File: config.mk
export PLATFORM = asap7
export DESIGN_NAME = shift_add_mul
export DESIGN_NICKNAME = d
export VERILOG_FILES = /design/src/rtl/shift_add_mul.sv
export SDC_FILE = /design/constraint.sdc
export NUM_CORES = 1
export LEC_CHECK = 0
export ABC_AREA = 1
export BUFFER_PORTS_ARGS = -buffer_cell BUFx2_ASAP7_75t_R
export CAP_MARGIN = 20
export CORE_UTILIZATION = 40
export CORNER = WC
export DETAILED_ROUTE_END_ITERATION = 10
export GPL_ROUTABILITY_DRIVEN = 0
export PLACE_DENSITY = 0.6
export SYNTH_ARGS = -nofsm -noshare
export SYNTH_HDL_FRONTEND = slang
export SYNTH_SLANG_ARGS = --single-unit
File: constraint.sdc
# times in ps, capacitances in fF
create_clock -name clk -period 2380 [get_ports clk]
set_input_delay 119 -clock clk [delete_from_list [all_inputs] [get_ports clk]]
set_output_delay 119 -clock clk [all_outputs]
set_load 0.5 [all_outputs]
File: src/rtl/shift_add_mul.sv
// Sequential shift-and-add multiplier computing x = q*y + r.
// One multiplier bit is retired per cycle; results are exact in 2*WIDTH bits.
module shift_add_mul #(
    parameter int WIDTH = 32
) (
    input  logic                 clk,
    input  logic                 rst,
    input  logic                 start,
    input  logic [WIDTH-1:0]     y,
    input  logic [WIDTH-1:0]     q,
    input  logic [WIDTH-1:0]     r,
    output logic [2*WIDTH-1:0]   x,
    output logic                 busy,
    output logic                 done
);

    localparam logic [1:0] IDLE    = 2'd0;
    localparam logic [1:0] CALC    = 2'd1;
    localparam logic [1:0] DONE_ST = 2'd2;

    localparam int CW = $clog2(WIDTH);
    localparam logic [CW-1:0] LAST = CW'(WIDTH - 1);

    logic [1:0]         state;
    logic [CW-1:0]      cnt;
    logic [WIDTH-1:0]   ycap;
    logic [2*WIDTH-1:0] acc;
    logic [2*WIDTH-1:0] acc_nxt;
    logic [WIDTH:0]     sum;

    // One step: conditionally add y to the upper half, keep the carry,
    // then shift {carry, upper, lower} right by one.
    always_comb begin
        sum     = {1'b0, acc[2*WIDTH-1:WIDTH]}
                + (acc[0] ? {1'b0, ycap} : '0);
        acc_nxt = {sum, acc[WIDTH-1:1]};
    end

    // Control FSM, operand capture, accumulator and result register.
    always_ff @(posedge clk or posedge rst) begin
        if (rst) begin
            state <= IDLE;
            cnt   <= '0;
            ycap  <= '0;
            acc   <= '0;
            x     <= '0;
        end else begin
            unique case (state)
                IDLE: begin
                    if (start) begin
                        ycap  <= y;
                        acc   <= {r, q};
                        cnt   <= '0;
                        state <= CALC;
                    end
                end
                CALC: begin
                    acc <= acc_nxt;
                    cnt <= cnt + 1'b1;
                    if (cnt == LAST) begin
                        x     <= acc_nxt;
                        state <= DONE_ST;
                    end
                end
                DONE_ST: begin
                    state <= IDLE;
                end
                default: begin
                    state <= IDLE;
                end
            endcase
        end
    end

    assign busy = (state != IDLE);
    assign done = (state == DONE_ST);

endmodule
==> metrics.cfg, run 1 <==
[clock_network]
path_clk_slew_ps = 26
cts_setup_buffers = 0
cts_made_buffers = 17
cts_tree = built
root_buffer = BUFx4
insertion_delay_ps = 139
cts_sinks = 167
htree_levels = 4
clock_path_buffers = 2

[setup_path]
crit_arrival_ps = 812
crit_chain = BUFx3 -> NOR2x1 -> XOR2x2 -> NAND2x1 -> NOR2x1 -> INVx1 -> NOR2x1 -> NAND2x1 -> AOI21x1 -> OAI21x1 -> AOI21x1 -> AOI21x1
cp_num_buf_inv = 2
r2r-start = acc[0]
critPathMaxStageDelay_ps = 108
critPathLaunch = acc[0]
worstPathRequired_ps = 2478
crit_fanout = 29
path_class = flip-flop to flip-flop
cp-start-kind = flip-flop
setup.worst_path.end_class = flip-flop
crit_family = simple AND/OR/NAND/NOR gates
worst_path_max_delay_cell = BUFx3

[cells_and_area]
instances_no_fill = 1856
seqCellArea_sq_um = 63.31
drive_gt1_share_pct = 22.27
fin_util_pct = 46.34
syn_to_final_growth_pct = 14.24
multi_input_area_sq_um = 94.65
fill_cells = 2298
fin_area_sq_um = 201.9
layout_common_cells = INVx1, BUFx2, NOR2x1
layout_commonest_cell = INVx1
nets = 1789
diodes = 0

[routing]
viasPerCell = 6.952
first_pass_iters = 4
finalWirelength_microns = 4269
m2_length_microns = 1760
via_count = 12900
top_layer = M5
dr_wl_m3_microns = 2027
post_drt_wl_per_cell_microns = 2.300
m4_length_microns = 346
drt_iter0_drc = 223
drcViolationCount = 0
ant_nets = 0

[status]
status = finished clean

[sta]
worst_pin_slew_ps = 276.2
period_share_pct = 29.98
final-setup-viol-count = 0
whs_ps = 14.02
finalMaxSlewViolations = 0
min_period_ps = 713.4
rsz0062_at_grt = no
max_freq_mhz = 1402
relSlewSlack_pct = 13.69
hold_viol = 0
clock_skew_ps = 11.81
finalSetupTns_ps = 0

[floorplanning]
die_h_microns = 23.02
ios = 165
num_rows = 77
core_sq_um = 435.6
dieWidth_microns = 23.02
initial_utilization_pct = 40.57
die_area_sq_um = 529.8

[synthesis]
yosys.area_share.simple_pct = 22.22
netlist_instances = 1395
synth_compound_area_share_pct = 27.06
ys_warn_count = 1
synth_comb_area_leader = compound AO/OA/AOI/OAI gates
yosys.area_share.adder_pct = 0.2640
ys_ff_latch = 167
yosys_most_used_dff = DFFASRHQNx1
avgSynthCellArea_sq_um = 0.1267
async_reset_ff_share_pct = 100.0
syn-cell-area_sq_um = 176.7
yosysUniqueCellTypes = 41
synth-seq-area-share_pct = 35.83
synthXorXnorAreaFrac_pct = 4.010

[global_routing]
grt_max_degree = 67
grt_use_total_pct = 9.949
grt_first_pass_wirelength_microns = 6560
grt_pass1_vias = 11780
grt-ovfl-total = 0

[placed_design]
io_buffer_count = 164
placed_cell_area_sq_um = 194.0
placed_cells = 1803
dp_hpwl_microns = 3219

[hold_path]
min_from = r[19]
min_path_type = input port to flip-flop

[job]
maxCapViolCount = 0

[pwr]
vdd_ir_drop_max_mv = 0.9253
leakage_nw = 1912
power_density_nw_per_um2 = 2560

==> layer usage <==
metal,global-route usage (%),up-vias
M7,0,-
M6,0,0
M5,2.882,0
M4,2.749,128
M3,19.10,667
M2,24.20,7275
M1,-,4833
==> worst register-to-register path, stage by stage, from the launching register on <==
cell	delay, ps
DFFASRHQNx1	89
BUFx3	108
NOR2x1	115
XOR2x2	77
NAND2x1	51
NOR2x1	46
INVx1	34
NOR2x1	30
NAND2x1	29
AOI21x1	18
OAI21x1	24
AOI21x1	26
AOI21x1	27
==> cell families after synthesis <==
kind of cell / count (synthesis)
compound gates: 442
xor+xnor: 44
fa+ha+maj: 3
buf+inv: 340
flops: 167
other cells: 1
simple gates: 398
==> per-stage QoR <==
| step | power, mW | setup slack, ps |
|---|---|---|
| 2_1_floorplan | 0.4232 | 1459 |
| 3_3_place_gp | 0.4595 | 1694 |
| 3_5_place_dp | 0.4614 | 1685 |
| 4_1_cts | 0.5184 | 1679 |
| 5_1_grt | 0.5402 | 1635 |
| 6_report | 0.5168 | 1667 |
==> sequential cells by signal, summed over array words and instances, names as in the netlist <==
register / cells
cnt: 5
state: 2
x: 64
ycap: 32
acc: 64
==> Yosys cell counts, drive strengths merged (10+ instances only) <==
cell type	instances	area share, %
NAND3	10	0.91
XOR2	39	3.5
NOR2	187	9.6
AND2	29	1.5
AO21	133	6.6
DFFASRHQN	167	36
AND3	22	1.1
AO32	22	1.5
NOR3	20	2.3
OA21	21	1.2
BUF	88	4.3
AOI21	111	7.3
NAND2	118	6.3
INV	252	6.3
OAI21	135	8.9
==> cell type report <==
type | count | share of cell area (%)
clock inverter | 12 | 1.293
tie | 167 | 3.618
multi-input combinational | 887 | 46.89
timing repair buffer | 197 | 7.222
sequential | 167 | 31.36
inverter | 252 | 5.568
tap | 154 | 2.224
clock buffer | 20 | 1.827
==> timing repair <==
action	4_1_cts	5_1_grt
resized for setup	0	0
hold buffers	0	21
endpoints found under the hold margin	0	21
==> path summary, 6_finish.rpt <==
path	to	slack [ps]	depth (start not counted)
worst max-delay path	x[61]	1667	12
worst min-delay path	acc[51]	14	3
worst max register to register	x[61]	1667	12
worst min register to register	acc[63]	91	1
max in group asynchronous	x[63]	1975	4
min in group asynchronous	ycap[16]	24	2
==> power by group <==
| part | leakage, nW | internal (mW) | switching (mW) |
|---|---|---|---|
| combinational | 1440 | 0.133 | 0.193 |
| clock | 97.5 | 0.0280 | 0.0283 |
| sequential | 378 | 0.108 | 0.0249 |
No activity file was read; power rests on OpenSTA's default activity.
==> inputs of run 2 (changes only) <==
clock period = 716 ps   (was 2380 ps; I/O delays follow)
==> run 2 against run 1 <==
  * Routed wire length is 4.8% higher
  * Cell area is 12% higher
  * Die area stayed put
  * Combinational power grew to 3.6 times the previous value
  * Count of clock-buffer cells in the layout is 3 lower
  * Register-to-register slack worse by 1600 ps
  * Cell count is 17% higher
  * Sequential share of layout area is 3.3 points lower
  * Critical endpoint is now acc[44]
  * Largest cell class unchanged
==> metrics.cfg, run 2 (synthesized netlist as in run 1, its figures left out) <==
[clock_network]
root_buffer = BUFx4
cts.hold.buffers_added = 319
cts_setup_buffers = 0
cts_made_buffers = 17
insertion_delay_ps = 137
path_clk_slew_ps = 26
htree_levels = 4
cts_tree = built
cts_sinks = 167
clock_path_buffers = 2

[pwr]
finalPower_mw = 1.812
switchingPower_uw = 845.7
seqPwrFrac_pct = 24.5
p_int_uw = 963.7
leakage_nw = 2244
clkPwrFrac_pct = 10.3
vdd_ir_drop_max_mv = 2.631
swShare_pct = 46.68
comb_power_share_pct = 65.2
power_density_nw_per_um2 = 8041

[sta]
max_freq_mhz = 1480
period_share_pct = 94.40
final-setup-viol-count = 0
rsz0062_at_grt = no
clock_skew_ps = 9.228
worst_pin_slew_ps = 267.0
relSlewSlack_pct = 16.57
worst_slack_ps = 40.12
hold_viol = 0
min_period_ps = 675.9
finalSetupTns_ps = 0
finalMaxSlewViolations = 0

[cells_and_area]
layout_common_cells = BUFx2, INVx1, NOR2x1
nets = 2104
reg_top3 = acc: 64 flops, x: 64 flops, ycap: 32 flops
syn_to_final_growth_pct = 27.50
fin_util_pct = 51.72
fin_area_sq_um = 225.3
drive_gt1_share_pct = 34.38
layout_commonest_cell = BUFx2
fill_cells = 2314
diodes = 0

[setup_path]
crit_fanout = 24
crit_arrival_ps = 779
cp-start-kind = flip-flop
rr_worst_depth = 12
worstPathRequired_ps = 819
setup.worst_path.end_class = flip-flop
path_class = flip-flop to flip-flop

[routing]
post_drt_wl_per_cell_microns = 2.063
drt_iter0_drc = 291
dr_wl_m3_microns = 2205
viasPerCell = 6.530
m2_length_microns = 1798
first_pass_iters = 4
finalWirelength_microns = 4476
drcViolationCount = 0
m4_length_microns = 362
via_count = 14170
ant_nets = 0

[global_routing]
grt_max_degree = 66
grt_pass1_vias = 13350
grt_first_pass_wirelength_microns = 6977
grt-ovfl-total = 0
grt_use_total_pct = 10.45

[floorplanning]
initial_utilization_pct = 40.57
dieWidth_microns = 23.02
core_sq_um = 435.6
ios = 165
die_h_microns = 23.02
die_area_sq_um = 529.8
num_rows = 77

[placed_design]
io_buffer_count = 164
dp_hpwl_microns = 3215
pre_cts_slack_ps = 75.03
placed_cell_area_sq_um = 194.8

[job]
maxCapViolCount = 0

[hold_path]
hold_depth = 6
min_path_type = input port to flip-flop

[status]
status = finished clean

## run 2: cell types whose count changed in the layout (fill, tap and decap cells not counted), sizes merged
| cell | change |
|---|---|
| BUF | +312 |
| CKINVDC | +1 |
| INV | +1 |
## run 2: power by group through the flow
stage	sequential (mW)	combinational (mW)	clock (mW)
finish	0.444	1.18	0.187
global route	0.450	1.24	0.198
CTS	0.443	1.18	0.190
detailed placement	0.447	1.09	0
global placement	0.447	1.08	0
floorplan	0.433	0.968	0
## run 2: worst paths after layout
check,start,end,slack [ps]
min in group asynchronous,rst,acc[53],20
max in group asynchronous,rst,acc[61],497
setup / recovery,acc[0],acc[44],40
setup reg to reg,acc[0],acc[44],40
hold / removal,r[21],acc[53],13
hold reg to reg,acc[63],acc[63],90
## run 2: layout make-up
type | count | area [sq um] | share of cell area [%]
Clock buffer | 17 | 3.368 | 1.495
Clock inverter | 14 | 2.989 | 1.327
Inverter | 252 | 11.27 | 5.002
Multi-Input combinational cell | 887 | 94.65 | 42.01
Sequential cell | 167 | 63.31 | 28.10
Tap cell | 154 | 4.491 | 1.993
Tie cell | 167 | 7.305 | 3.242
Timing Repair Buffer | 512 | 37.92 | 16.83
## run 2: routing by layer
| layer | vias up | track usage, % | part of all wire [%] |
|---|---|---|---|
| M6 | 0 | 0 | 0 |
| M1 | 5464 | - | - |
| M4 | 127 | 2.932 | 8.1 |
| M3 | 748 | 20.90 | 49 |
| M2 | 7832 | 24.98 | 40 |
| M5 | 0 | 2.338 | 2.5 |
| M7 | - | 0 | 0 |
## run 2: through the flow
step                std cells  hold WS, ps
floorplan                1561        46.37
global placement         1809        72.16
detailed placement       1809        72.65
CTS                      2159      0.02079
global route             2170       0.3315
finish                   2170        13.32
## run 2: critical path, cell delays in order, from the launching register on
cell         delay, ps
DFFASRHQNx1        112
BUFx6f              64
BUFx2               67
NOR3x2              30
NOR2x1              30
NAND2x1             39
NOR2x1              43
AOI21x1             49
OAI21x1             44
XOR2x2              64
NOR2x1              19
OAI22x1             29
BUFx2               38
==> inputs of run 3 (changes only) <==
CTS_BUF_LIST = BUFx4_ASAP7_75t_R   (was not set)
==> run 3 against run 2 <==
  * Sequential power barely moved
  * Routed wire length down 0.27%
  * Utilization decreased by 0.40 points
  * Sequential share of layout area rose by 0.22 points
  * Fmax is 0.45% lower
  * Cell count hardly changed
  * Highest routed layer unchanged
  * Largest power group unchanged
  * Worst hold slack worse by 0.62 ps
  * Critical path type unchanged
  * First-iteration DRC count decreased by 13%
==> metrics.cfg, run 3 (synthesized netlist as in run 1, its figures left out) <==
[floorplanning]
ios = 165
dieWidth_microns = 23.02
die_h_microns = 23.02
initial_utilization_pct = 40.57
die_area_sq_um = 529.8
core_sq_um = 435.6
num_rows = 77

[setup_path]
worstPathRequired_ps = 815
setup.worst_path.end_class = flip-flop
crit_arrival_ps = 778
path_class = flip-flop to flip-flop
worst_path_max_delay_cell = DFFASRHQNx1
path_common_cell = NOR2x1
critPathMaxStageDelay_ps = 118
crit_chain = BUFx6f -> BUFx2 -> NOR3x2 -> NOR2x1 -> NAND2x1 -> NOR2x1 -> AOI21x1 -> OAI21x1 -> XOR2x2 -> NOR2x1 -> OAI22x1 -> BUFx2
cp-start-kind = flip-flop
crit_fanout = 24

[sta]
rsz0062_at_grt = no
min_period_ps = 679.0
final-setup-viol-count = 0
hold_viol = 0
period_share_pct = 94.83
finalMaxSlewViolations = 0
max_freq_mhz = 1473
worst_pin_slew_ps = 265.1
finalSetupTns_ps = 0
clock_skew_ps = 12.40
relSlewSlack_pct = 17.16

[routing]
post_drt_wl_per_cell_microns = 2.058
finalWirelength_microns = 4464
ant_nets = 0
first_pass_iters = 4
drt_iter0_drc = 253
drcViolationCount = 0
viasPerCell = 6.527
via_count = 14160

[cells_and_area]
nets = 2103
reg_top3 = acc: 64 flops, x: 64 flops, ycap: 32 flops
layout_commonest_cell = BUFx2
layout_common_cells = BUFx2, INVx1, NOR2x1
drive_gt1_share_pct = 34.34
diodes = 0
syn_to_final_growth_pct = 26.52

[pwr]
finalPower_mw = 1.742
vdd_ir_drop_max_mv = 2.360
power_density_nw_per_um2 = 7792
leakage_nw = 2200

[placed_design]
dp_hpwl_microns = 3215
io_buffer_count = 164

[job]
maxCapViolCount = 0

[global_routing]
grt_first_pass_wirelength_microns = 6881
grt-ovfl-total = 0
grt_pass1_vias = 13130
grt_use_total_pct = 10.28
grt_max_degree = 66

[clock_network]
cts_sinks = 167
cts_made_buffers = 17
insertion_delay_ps = 130
htree_levels = 4
clock_path_buffers = 2
root_buffer = BUFx4
path_clk_slew_ps = 44
cts_tree = built
cts_setup_buffers = 0

[hold_path]
min_path_type = input port to flip-flop

[status]
status = finished clean

## run 3: final timing paths
check,startpoint,endpoint,slack [ps],cells after the start
setup / recovery,acc[0],acc[44],37,12
hold / removal,r[24],acc[56],13,6
setup reg to reg,acc[0],acc[44],37,12
hold reg to reg,acc[63],acc[63],89,1
max in group asynchronous,rst,acc[61],504,7
min in group asynchronous,rst,acc[52],29,6
## run 3: final cells by class
class                   count  area, sq um
fillers                  2291        212.0
multi-input cells         887        94.65
flip-flops and latches    167        63.31
repair buffers            511        37.82
inverters                 252        11.27
tie cells                 167        7.305
well taps                 154        4.491
clock inverters            14        2.989
clock buffers              17        1.735
## run 3: where the power goes
group	switching, mW	leakage [nW]	internal, mW
clock network	0.0930	55.8	0.0454
registers	0.0835	378	0.358
logic	0.659	1770	0.501
total	0.835	2200	0.904
## run 3: metal layers
metal,global-route usage [%],vias up,routed length (microns)
M1,-,5462,-
M2,24.58,7804,1765
M3,20.52,766,2205
M4,3.077,126,379
M5,2.156,0,114
M6,0,0,0
M7,0,-,0
## run 3: critical path: cells and delay by family (launching register included)
kind	cells	cell delay (ps)
AO/OA/AOI/OAI	3	122
XOR/XNOR	1	65
buffers and inverters	3	165
flip-flops	1	118
AND/OR/NAND/NOR	5	162
## run 3: per-stage QoR
stage	setup WS (ps)	hold slack, ps	utilization [%]	area (sq um)	instances
after floorplan	106.8	46.37	-	184.0	1561
after global placement	75.88	72.16	44.72	194.8	1809
after detailed placement	75.03	72.65	44.72	194.8	1809
after CTS	44.76	0.05032	50.51	220.0	2120
after global routing	13.03	0.2502	51.33	223.6	2169
final	37.05	12.69	51.33	223.6	2169
## run 3: repair_timing
item | in CTS | in global routing
endpoints found under the hold margin | 166 | 49
endpoints found under the setup margin | 0 | 0
hold buffers | 280 | 49
